--- config.mk ---
export PLATFORM = ihp-sg13g2
export DESIGN_NAME = mdbrot_pixel_dispatcher
export DESIGN_NICKNAME = d
export VERILOG_FILES = /design/src/rtl/mdbrot_pkg.sv /design/src/rtl/mdbrot_coord_gen.sv /design/src/rtl/mdbrot_pixel_dispatcher.sv
export SDC_FILE = /design/constraint.sdc
export NUM_CORES = 1
export LEC_CHECK = 0
export ABC_CLOCK_PERIOD_IN_PS = 2200
export BUFFER_PORTS_ARGS = -buffer_cell sg13g2_buf_2
export CAP_MARGIN = 20
export CORE_MARGIN = 25
export CORE_UTILIZATION = 30
export CTS_CLUSTER_DIAMETER = 50
export DETAILED_ROUTE_END_ITERATION = 8
export RECOVER_POWER = 50
export SLEW_MARGIN = 20
export SYNTH_ARGS = -nofsm -noshare
export SYNTH_HDL_FRONTEND = slang
export SYNTH_SLANG_ARGS = --single-unit
--- constraint.sdc ---
create_clock -name clk -period 2.2 [get_ports clk]
set_input_delay 0.22 -clock clk [delete_from_list [all_inputs] [get_ports clk]]
set_output_delay 0.22 -clock clk [all_outputs]
set_load 0.05 [all_outputs]
--- src/rtl/mdbrot_pkg.sv ---
// Shared types, raster/fixed-point constants and helpers for the Mandelbrot pixel dispatcher.
package mdbrot_pkg;

  typedef logic [31:0] fix_t;

  localparam int   FIX_W     = 32;
  localparam int   FRAC_BITS = 20;
  localparam int   SCREEN_W  = 160;
  localparam int   SCREEN_H  = 120;
  localparam int   ITER_W    = 8;
  localparam logic [ITER_W-1:0] MAX_ITER = 8'd255;

  localparam fix_t X_START = fix_t'(-2621440);
  localparam fix_t X_STEP  = fix_t'(22938);
  localparam fix_t Y_START = fix_t'(-1048576);
  localparam fix_t Y_STEP  = fix_t'(17476);

  typedef logic [2:0] colour_t;

  typedef enum logic [2:0] {
    ST_IDLE,
    ST_ISSUE,
    ST_WAIT,
    ST_PLOT,
    ST_DONE
  } state_t;

  // Two's complement to sign-magnitude; zero stays all-zero so there is no negative zero.
  function automatic fix_t to_sign_mag(input fix_t v);
    fix_t mag;
    mag = v[FIX_W-1] ? (~v + fix_t'(1)) : v;
    return v[FIX_W-1] ? {1'b1, mag[FIX_W-2:0]} : v;
  endfunction

  function automatic colour_t iter_colour(input logic [ITER_W-1:0] it);
    if (it == MAX_ITER)
      return 3'b000;
    else if (it[2:0] == 3'b000)
      return 3'b111;
    else
      return it[2:0];
  endfunction

endpackage

--- src/rtl/mdbrot_coord_gen.sv ---
// Raster walker: x inner / y outer pixel counters with matching two's-complement cre/cim accumulators.
module mdbrot_coord_gen
  import mdbrot_pkg::*;
(
  input  logic       clk,
  input  logic       rst,
  input  logic       clear_i,
  input  logic       step_i,
  output logic [7:0] x_o,
  output logic [6:0] y_o,
  output fix_t       cre_o,
  output fix_t       cim_o,
  output logic       last_o
);

  logic [7:0] x_q, x_d;
  logic [6:0] y_q, y_d;
  fix_t       cre_q, cre_d;
  fix_t       cim_q, cim_d;
  logic       x_wrap;

  assign x_wrap = (x_q == 8'(SCREEN_W - 1));
  assign last_o = x_wrap && (y_q == 7'(SCREEN_H - 1));

  always_comb begin
    // NOTE: every next-state signal gets its hold value first, so no path leaves one unassigned and no latch is inferred.
    x_d   = x_q;
    y_d   = y_q;
    cre_d = cre_q;
    cim_d = cim_q;
    if (clear_i || (step_i && last_o)) begin
      x_d   = '0;
      y_d   = '0;
      cre_d = X_START;
      cim_d = Y_START;
    end else if (step_i) begin
      if (x_wrap) begin
        x_d   = '0;
        y_d   = y_q + 7'd1;
        cre_d = X_START;
        cim_d = cim_q + Y_STEP;
      end else begin
        x_d   = x_q + 8'd1;
        cre_d = cre_q + X_STEP;
      end
    end
  end

  // NOTE: sequential state uses non-blocking assignments so every register samples pre-edge values.
  always_ff @(posedge clk or posedge rst) begin
    if (rst) begin
      x_q   <= '0;
      y_q   <= '0;
      cre_q <= X_START;
      cim_q <= Y_START;
    end else begin
      x_q   <= x_d;
      y_q   <= y_d;
      cre_q <= cre_d;
      cim_q <= cim_d;
    end
  end

  assign x_o   = x_q;
  assign y_o   = y_q;
  assign cre_o = cre_q;
  assign cim_o = cim_q;

endmodule

--- src/rtl/mdbrot_pixel_dispatcher.sv ---
// Frame FSM: one request per pixel to the iteration core, colour mapping, VGA plot strobe.
// Optional per-frame statistics ports are enabled by defining MDBROT_DISPATCH_STATS_EN.
module mdbrot_pixel_dispatcher
  import mdbrot_pkg::*;
(
  input  logic              clk,
  input  logic              rst,
  input  logic              start,
  output logic              busy,
  output logic              done,
  output logic              req_valid,
  input  logic              req_ready,
  output logic [FIX_W-1:0]  req_cre,
  output logic [FIX_W-1:0]  req_cim,
  input  logic              rsp_valid,
  output logic              rsp_ready,
  input  logic [ITER_W-1:0] rsp_iter,
  output logic [7:0]        vga_x,
  output logic [6:0]        vga_y,
  output logic [2:0]        vga_colour,
  output logic              vga_plot
`ifdef MDBROT_DISPATCH_STATS_EN
  ,
  output logic [14:0]       stat_inside,
  output logic [31:0]       stat_cycles
`endif
);

  state_t     state_q;
  logic       busy_q, done_q, req_valid_q, rsp_ready_q, plot_q;
  logic [7:0] vga_x_q;
  logic [6:0] vga_y_q;
  colour_t    colour_q;

  logic       clear, step, last;
  logic [7:0] cur_x;
  logic [6:0] cur_y;
  fix_t       cur_cre, cur_cim;

  assign clear = (state_q == ST_IDLE) && start;
  assign step  = (state_q == ST_PLOT);

  mdbrot_coord_gen u_coord (
    .clk     (clk),
    .rst     (rst),
    .clear_i (clear),
    .step_i  (step),
    .x_o     (cur_x),
    .y_o     (cur_y),
    .cre_o   (cur_cre),
    .cim_o   (cur_cim),
    .last_o  (last)
  );

  always_ff @(posedge clk or posedge rst) begin
    if (rst) begin
      state_q     <= ST_IDLE;
      busy_q      <= 1'b0;
      done_q      <= 1'b0;
      req_valid_q <= 1'b0;
      rsp_ready_q <= 1'b0;
      plot_q      <= 1'b0;
      vga_x_q     <= '0;
      vga_y_q     <= '0;
      colour_q    <= '0;
    end else begin
      case (state_q)
        ST_IDLE: if (start) begin
          state_q     <= ST_ISSUE;
          busy_q      <= 1'b1;
          req_valid_q <= 1'b1;
        end
        ST_ISSUE: if (req_ready) begin
          state_q     <= ST_WAIT;
          req_valid_q <= 1'b0;
          rsp_ready_q <= 1'b1;
        end
        ST_WAIT: if (rsp_valid) begin
          state_q     <= ST_PLOT;
          rsp_ready_q <= 1'b0;
          plot_q      <= 1'b1;
          vga_x_q     <= cur_x;
          vga_y_q     <= cur_y;
          colour_q    <= iter_colour(rsp_iter);
        end
        ST_PLOT: begin
          plot_q <= 1'b0;
          if (last) begin
            state_q <= ST_DONE;
            done_q  <= 1'b1;
          end else begin
            state_q     <= ST_ISSUE;
            req_valid_q <= 1'b1;
          end
        end
        ST_DONE: begin
          state_q <= ST_IDLE;
          done_q  <= 1'b0;
          busy_q  <= 1'b0;
        end
        default: state_q <= ST_IDLE;
      endcase
    end
  end

  // Coordinates only leave the block while a request is offered; otherwise the bus reads zero.
  assign req_cre    = req_valid_q ? to_sign_mag(cur_cre) : '0;
  assign req_cim    = req_valid_q ? to_sign_mag(cur_cim) : '0;
  assign busy       = busy_q;
  assign done       = done_q;
  assign req_valid  = req_valid_q;
  assign rsp_ready  = rsp_ready_q;
  assign vga_x      = vga_x_q;
  assign vga_y      = vga_y_q;
  assign vga_colour = colour_q;
  assign vga_plot   = plot_q;

`ifdef MDBROT_DISPATCH_STATS_EN
  logic [14:0] inside_q;
  logic [31:0] cycles_q;

  // Cycle count covers ISSUE/WAIT/PLOT, i.e. every edge from accepted start up to the one raising done.
  always_ff @(posedge clk or posedge rst) begin
    if (rst) begin
      inside_q <= '0;
      cycles_q <= '0;
    end else if (clear) begin
      inside_q <= '0;
      cycles_q <= '0;
    end else begin
      if ((state_q == ST_WAIT) && rsp_valid && (rsp_iter == MAX_ITER))
        inside_q <= inside_q + 15'd1;
      if ((state_q == ST_ISSUE) || (state_q == ST_WAIT) || (state_q == ST_PLOT))
        cycles_q <= cycles_q + 32'd1;
    end
  end

  assign stat_inside = inside_q;
  assign stat_cycles = cycles_q;
`endif

endmodule

Yosys cells after proc, flatten, opt, wreduce, memory -nomap -nowiden
Cells that the tools add are included.
{"block": "totals", "ff_bits": 105, "wordCells": 89}
{"block": "classes", "addsub": 6, "n_eq_ne": 12, "n_mux": 35, "bitwise_logic": 2, "reduce_logical": 21}
{"cell": "two-way mux 32 bit", "count": 10}
{"cell": "adder 32 x 15 -> 32 bit, second input constant", "count": 2}
{"cell": "adder 31 x 1 -> 31 bit, second input constant", "count": 2}
{"cell": "inverter 31 bit", "count": 2}
{"cell": "two-way mux 8 bit", "count": 3}
{"cell": "two-way mux 7 bit", "count": 3}
{"cell": "two-way mux 3 bit", "count": 6}
{"cell": "== test 8 bit, second input constant", "count": 2}
{"cell": "one-hot mux 3 bit (4 select lines)", "count": 1}
{"cell": "nonzero test 2 bit", "count": 6}
{"cell": "!= test 2 bit, second input constant", "count": 5}
{"cell": "AND reduction 2 bit", "count": 5}
{"cell": "adder 8 x 1 -> 8 bit, second input constant", "count": 1}
{"cell": "one-hot mux 1 bit (2 select lines)", "count": 4}
{"cell": "adder 7 x 1 -> 7 bit, second input constant", "count": 1}
{"cell": "== test 7 bit, second input constant", "count": 1}
{"cell": "two-way mux 1 bit", "count": 7}
{"cell": "== test 3 x 2 -> 1 bit, second input constant", "count": 2}
{"cell": "logical NOT 3 bit", "count": 2}
{"cell": "AND reduction 3 bit", "count": 2}
{"cell": "AND reduction 4 bit", "count": 1}
{"cell": "== test 3 x 1 -> 1 bit, second input constant", "count": 1}
{"cell": "== test 3 bit, second input constant", "count": 1}
{"cell": "logical AND 1 bit", "count": 3}
{"cell": "other kinds (3)", "count": 3}

Longest topological paths before layout
Gate-level depths: netlist of run 1.
{"block": "logic_depth", "depth_word": 6, "depth_mapped": 11}

Hierarchy
Synthesis of run 1 repeated with hierarchy kept, for this count alone.
{"block": "unflattened", "cells_unflattened": 853, "area_unflattened_um2": 12475.8}
{"module": "mdbrot_coord_gen", "n_inst": 1, "cells_per_inst": 464, "area_each_um2": 7480.7, "seq_area_each_um2": 3723.1}
{"module": "mdbrot_pixel_dispatcher", "n_inst": 1, "cells_per_inst": 389, "area_each_um2": 4995.0, "seq_area_each_um2": 1273.7}

Worst setup path after synthesis of run 1
No wires, ideal clock.
{"block": "synth_path", "path_type": "reg-to-output", "startpoint": "reg u_coord.cre_q[2], in the netlist u_coord.cre_o[2]", "endpoint": "out req_cre[26]", "arrival_time_ps": 1474, "setup_slack_ps": 506, "stages_incl_launch_ff": 10, "n_path_buf": 3, "cell_sequence": "dfrbpq_1 buf_8 nor4_2 and4_1 buf_1 and4_1 buf_2 a21oi_1 xor2_1 nor2_1"}
{"block": "synth_via", "elab_chain_cells": 4}
{"element": "from (decl)", "line_no": "mdbrot_coord_gen.sv:18", "rtl": "fix_t cre_q, cre_d;"}
{"element": "from (signal assigned)", "line_no": "mdbrot_coord_gen.sv:59", "rtl": "cre_q <= cre_d;"}
{"element": "inverter 31 bit", "line_no": "mdbrot_pkg.sv:31", "rtl": "mag = v[FIX_W-1] ? (~v + fix_t'(1)) : v;"}
{"element": "adder 31 x 1 -> 31 bit", "line_no": "mdbrot_pkg.sv:31"}
{"element": "two-way mux 32 bit", "line_no": "mdbrot_pkg.sv:32", "rtl": "return v[FIX_W-1] ? {1'b1, mag[FIX_W-2:0]} : v;"}
{"element": "two-way mux 32 bit", "line_no": "mdbrot_pixel_dispatcher.sv:107", "rtl": "assign req_cre = req_valid_q ? to_sign_mag(cur_cre) : '0;"}
{"element": "to (decl)", "line_no": "mdbrot_pixel_dispatcher.sv:13", "rtl": "output logic [FIX_W-1:0] req_cre,"}
No other way between the ends.

Worst setup path in the final report of run 1
{"block": "layout_path", "startpoint": "reg u_coord.cim_q[3], in the netlist u_coord.cim_o[3]", "endpoint": "out req_cim[20]"}
{"block": "layout_via", "elab_chain_cells": 4}
{"element": "from (decl)", "line_no": "mdbrot_coord_gen.sv:19", "rtl": "fix_t cim_q, cim_d;"}
{"element": "from (signal assigned)", "line_no": "mdbrot_coord_gen.sv:60", "rtl": "cim_q <= cim_d;"}
{"element": "inverter 31 bit", "line_no": "mdbrot_pkg.sv:31"}
{"element": "adder 31 x 1 -> 31 bit", "line_no": "mdbrot_pkg.sv:31"}
{"element": "two-way mux 32 bit", "line_no": "mdbrot_pkg.sv:32"}
{"element": "two-way mux 32 bit", "line_no": "mdbrot_pixel_dispatcher.sv:108", "rtl": "assign req_cim = req_valid_q ? to_sign_mag(cur_cim) : '0;"}
{"element": "to (decl)", "line_no": "mdbrot_pixel_dispatcher.sv:14", "rtl": "output logic [FIX_W-1:0] req_cim,"}
No other way between the ends.

==> impl_metrics.ini, run 1 <==
[run_status]
outcome = complete, but fails checks
violations = fanout limit

[global_routing]
grt_usage = 0.05299
grt_pass1_wl_mm = 38.53
use_metal2 = 0.1249
antenna_found_initial = 0
busiest_layer = Metal2
grt_use_metal3 = 0.09037
grt_pass1_vias = 5824
overflow = 0
grt_max_degree = 17
grt_util_metal4 = 0

[logic_synthesis]
synthFlopType = dfrbpq_1
synth_sequential_area_ratio = 0.4156
yosysMostFrequentCell = nor2_1
synth.top_cell.area_share = 0.4156
yosys-top-cells-area = dfrbpq_1, nor2_1, xnor2_1
syn_inst = 805
synth_area_um2 = 12020
ys_types = 34
syn-mean-instance-area_um2 = 14.93
ys_seq_elements = 102
yosys.area.top_type = dfrbpq_1
ys.warnings.count = 1
synth_common_cells = nor2_1, dfrbpq_1, xnor2_1

[clocking]
cts_buffers = 17
cts_tree = done
cts.sinks = 102
postCtsHoldBufs = 0
cts_max_path_buffers = 2
post_cts_resized = 0
htree_levels = 4
clock_latency_ps = 300
clk_pin_slew_worst_paths_ps = 30
clockRootBuffer = buf_8

[cells_and_area]
diodes = 0
fillers = 2573
final_util = 0.3425
layout.nets = 926
drive_gt1_frac = 0.1140
area_growth_pct = 11.80

[critical_path]
cp-start-kind = register
critPathCaptureType = output port
reg2reg_slack_ps = 460
required_ps = 1980
crit_fanout = 7
arrival_ps = 1800
crit_type = reg2out

[floorplanning]
die_h_um = 250.2
fp.coreArea_um2 = 39250
ios = 100
fp.dieW_um = 250.2
n_tap_cell = 0
die_area_um2 = 62590
start_util = 0.3063
std_cell_rows = 52

[sta]
fanout_violations = 1
final.setup_skew_ps = 2.471
worst_pin_slew_ps = 535.2
final.min_clock_period_ps = 2023
slew_headroom = 0.7866
rsz0062_at_grt = false
timing.setup.tns_ps = 0
slew_viol_final = 0
hold_slack_ps = 152.2
setup_ws_ps = 177.5
final-setup-viol-count = 0
clock.fmax_mhz = 494.4
hold_violations = 0
post-route-period-util = 0.9193

[run]
cap_violations = 0

[placed_design]
place_congestion = 0.5318
place_ws_ps = 331.6
hpwl_mm = 19.36
portBuffers = 96

[pwr]
power_density_nw_per_um2 = 602.7
ir_drop_uv = 8125
p_leak_nw = 1673

[detailed_routing]
drt_iter0_markers = 193
wl_mm = 24.56
vias_per_cell = 6.002
dr.pass1.iters = 4
wl_per_cell_um = 26.67
remaining_drc_errors = 0
vias = 5528
ant_nets = 0

[min_path]
hp-class = in2reg
-- routing by layer --
metal / vias to the layer above / wire length (um) / share of wire
Metal4: 0 / 251 / 0.010
Metal1: 2948 / - / -
Metal3: 48 / 11470 / 0.47
Metal5: - / 0 / 0
Metal2: 2532 / 12830 / 0.52
-- report_power, final --
part | switching (W) | internal (W)
Clock | 0.000572 | 0.00110
Sequential | 0.000295 | 0.00301
Combinational | 0.00211 | 0.00100
-- layout make-up --
type                    count  area, um2  share of cell area
tie cells                   3      21.77            0.001620
clock buffers              17      749.3             0.05575
repair buffers            171       1397              0.1039
inverters                  35      190.5             0.01417
flip-flops and latches    102       4997              0.3718
multi-input cells         583       6031              0.4487
clock inverters            10      54.43            0.004050
-- flip-flops by register name, summed over array words and instances (netlist names) --
register / count
vga_plot: 1
vga_y: 7
vga_colour: 3
u_coord.x_o: 8
state_q: 3
u_coord.cre_o: 31
rsp_ready: 1
done: 1
u_coord.y_o: 7
vga_x: 8
busy: 1
req_valid: 1
u_coord.cim_o: 30
-- critical path, stage by stage (launching register included) --
cell,delay (ps)
dfrbpq_1,240
nor4_2,250
nand3_1,120
buf_4,110
buf_1,130
nor4_2,210
a21oi_1,120
xnor2_1,90
and2_1,100
buf_2,140
-- final timing paths --
| check | to | from | cells past startpoint |
|---|---|---|---|
| max | req_cim[20] | u_coord.cim_o[3] | 9 |
| min | vga_colour[1] | rsp_iter[1] | 3 |
| min reg2reg | vga_plot | vga_plot | 2 |
| min in group asynchronous | vga_colour[1] | rst | 2 |
| max reg2reg | u_coord.cre_o[22] | state_q[0] | 7 |
| max in group asynchronous | u_coord.cre_o[24] | rst | 5 |
-- cells by family (layout without fill, tap and decap cells) --
family          count (synthesis)  after routing  synth area share
mux                            18             18           0.02883
simple gates                  339            339            0.2489
xor+xnor                      110            110            0.1328
flops                         102            102            0.4156
compound gates                116            116           0.09144
other cells                     1              3         0.0006037
buf+inv                       119            233           0.08180
-- through the flow --
step / instances / cell area [um2] / power (W)
floorplan: 807 / 12040 / 0.005681
global placement: 888 / 12630 / 0.006444
detailed placement: 888 / 12630 / 0.006482
CTS: 917 / 13460 / 0.008200
global route: 921 / 13440 / 0.008538
finish: 921 / 13440 / 0.008100
-- cells in the final DEF (no fill, tap or decap), drive strengths merged --
master and instances:
a21o 6, a21oi 67, a221oi 2, a22oi 5
and2 21, and3 9, and4 2, buf 188
dfrbpq 102, inv 45, mux2 17, mux4 1
nand2 27, nand2b 6, nand3 18, nand3b 3
nand4 22, nor2 162, nor2b 8, nor3 25
nor4 15, o21ai 36, or2 8, or3 7
or4 6, tielo 3, xnor2 70, xor2 40
-- what timing repair did --
item                                    CTS  global route
gates cloned                              0             0
endpoints found under the setup margin    2             5
setup buffers                             2             4
pin swaps                                 1             2
Power figures use the tool's default switching activity.
==> inputs of run 2 (changes only) <==
- CTS_BUF_LIST: not set -> sg13g2_buf_4
==> run 2 against run 1 <==
  * The flow still finishes with violations (fanout limit)
  * Combinational power about the same
  * Critical path depth unchanged
  * Sequential power about the same
  * First-iteration DRC count up 20%
  * Via count up 0.87%
  * Count of clock-buffer cells in the layout unchanged
  * Sequential share of layout area up 1.4 points
  * Core utilization down 1.2 points
  * Clock power down 57%
  * Largest cell class unchanged
  * Critical path type unchanged
  * Worst hold slack worse by 2.3 ps
  * Final area down 3.6%
  * Die area unchanged
==> impl_metrics.ini, run 2 (synthesized netlist as in run 1, its figures left out) <==
[run_status]
outcome = complete, but fails checks
violations = fanout limit

[detailed_routing]
dr.pass1.iters = 4
drt-metal2-wl_mm = 12.57
wl_per_cell_um = 26.62
vias = 5576
vias_per_cell = 6.048
ant_nets = 0
remaining_drc_errors = 0
drt_iter0_markers = 231
wl_mm = 24.54
route.metal3.wl_mm = 11.54
route.metal4.wl_um = 428

[min_path]
min-delay-start = rsp_iter[1]
whs_path_depth = 3
holdPathEnd = vga_colour[1]
hp-class = in2reg

[global_routing]
grt_pass1_vias = 5826
grt_util_metal4 = 0
grt_usage = 0.05267
antenna_found_initial = 0
grt_max_degree = 17
busiest_layer = Metal2
overflow = 0
grt_use_metal3 = 0.09020
grt_pass1_wl_mm = 38.45
use_metal2 = 0.1236

[cells_and_area]
diodes = 0
layout_commonest_cell = nor2_1
fillers = 2620
layout.nets = 927
drive_gt1_frac = 0.1150
area_growth_pct = 7.772
multiInputGateArea_um2 = 6042
layout_common_cells = nor2_1, dfrbpq_1, buf_1
final_util = 0.3301
largest_reg_flops = 31
final_area_um2 = 12960
seq_area_um2 = 4997

[clocking]
cts_buffers = 17
cts.sinks = 102
clock_latency_ps = 300
cts_tree = done
postCtsHoldBufs = 0
cts_max_path_buffers = 2
htree_levels = 4
clockRootBuffer = buf_4
clk_pin_slew_worst_paths_ps = 50

[floorplanning]
die_h_um = 250.2
fp.coreArea_um2 = 39250
die_area_um2 = 62590
n_tap_cell = 0
start_util = 0.3063
fp.dieW_um = 250.2
ios = 100
std_cell_rows = 52

[critical_path]
critPathCaptureType = output port
reg2reg_slack_ps = 440
cp_num_buf_inv = 3
cpLargestDelayFamily = simple AND/OR/NAND/NOR gates
r2r_cells = 8
crit_type = reg2out
cpMaxStageDelayCell = dfrbpq_1
crit_chain = nor4_2, nand3_1, buf_4, buf_1, nor4_2, a21oi_1, xnor2_1, and2_1, buf_2
r2r-start = u_coord.x_o[0]
worstReg2RegEnd = u_coord.cim_o[31]
cp-start-kind = register
required_ps = 1980
cpPeakStageDelay_ps = 250
arrival_ps = 1750
cpMostUsedCell = nor4_2
crit_fanout = 7

[pwr]
p_int_w = 0.004300
switching_share = 0.3974
p_leak_nw = 1684
seq_power_share = 0.462
p_clk_frac = 0.101
ir_drop_uv = 13400
combPwrFrac = 0.437
power_density_nw_per_um2 = 550.9
p_sw_w = 0.002836

[sta]
timing.setup.tns_ps = 0
final-setup-viol-count = 0
worst_pin_slew_ps = 500.4
rsz0062_at_grt = false
final.setup_skew_ps = 6.711
final.min_clock_period_ps = 1971
fanout_violations = 1
slew_viol_final = 0
slew_headroom = 0.8004
post-route-period-util = 0.8961
clock.fmax_mhz = 507.2
hold_violations = 0

[placed_design]
place_congestion = 0.5318
portBuffers = 96
postPlaceCellArea_um2 = 12630
hpwl_mm = 19.36

[run]
cap_violations = 0
-- run 2: cell count changes in the layout (fill, tap and decap cells not counted), sizes merged --
cell | before | now
buf | 188 | 189
-- run 2: area by class of cell --
type	count	area share
clock buffer	17	0.01904
clock inverter	10	0.004201
inverter	35	0.01470
multi-input combinational	583	0.4663
sequential	102	0.3857
tie	3	0.001680
timing repair buffer	172	0.1084
-- run 2: worst max-delay path by stage --
| stage | from | end | slack [ps] | cells after the start |
|---|---|---|---|---|
| after detailed placement | u_coord.cim_o[3] | req_cim[20] | 330 | 8 |
| after global placement | u_coord.cim_o[3] | req_cim[20] | 370 | 8 |
| after global routing | u_coord.cre_o[2] | req_cre[22] | 20 | 9 |
| final | u_coord.cim_o[3] | req_cim[20] | 230 | 9 |
| after floorplan | rst | busy | 20 | 1 |
| after CTS | u_coord.cre_o[1] | req_cre[22] | 50 | 7 |
-- run 2: power groups by stage --
stage	Combinational, W	Clock, W	Sequential (W)
after floorplan	0.00239	0	0.00329
after global placement	0.00312	0	0.00333
after detailed placement	0.00314	0	0.00334
after CTS	0.00318	0.000748	0.00330
after global routing	0.00341	0.000817	0.00334
final	0.00312	0.000722	0.00329
-- run 2: worst reg2reg max path, stage by stage, from the launching register on --
cell      delay, ps
dfrbpq_1        260
nand4_1         200
or4_1           280
o21ai_1         120
buf_2           190
buf_1           150
nand4_1         210
nand3b_1        150
a21oi_1          80
-- run 2: routing by layer --
metal	share of wire	up-vias
Metal1	-	2948
Metal2	0.51	2552
Metal3	0.47	76
Metal4	0.017	0
Metal5	0	-
-- run 2: metrics by stage --
stage                     setup slack (ps)  hold WS [ps]  power (W)  cells
after floorplan                      17.06         280.7   0.005681    807
after global placement               372.6         278.9   0.006444    888
after detailed placement             331.6         283.4   0.006482    888
after CTS                            51.24         124.2   0.007230    917
after global routing                 21.38         112.4   0.007568    922
final                                228.5         150.0   0.007138    922
-- run 2: timing repair --
| item | in CTS | in global routing |
|---|---|---|
| pin swaps | 1 | 3 |
| endpoints found under the hold margin | 0 | 0 |
| setup buffers | 2 | 5 |
| setup endpoints to repair | 3 | 12 |
| gates resized for setup | 0 | 1 |
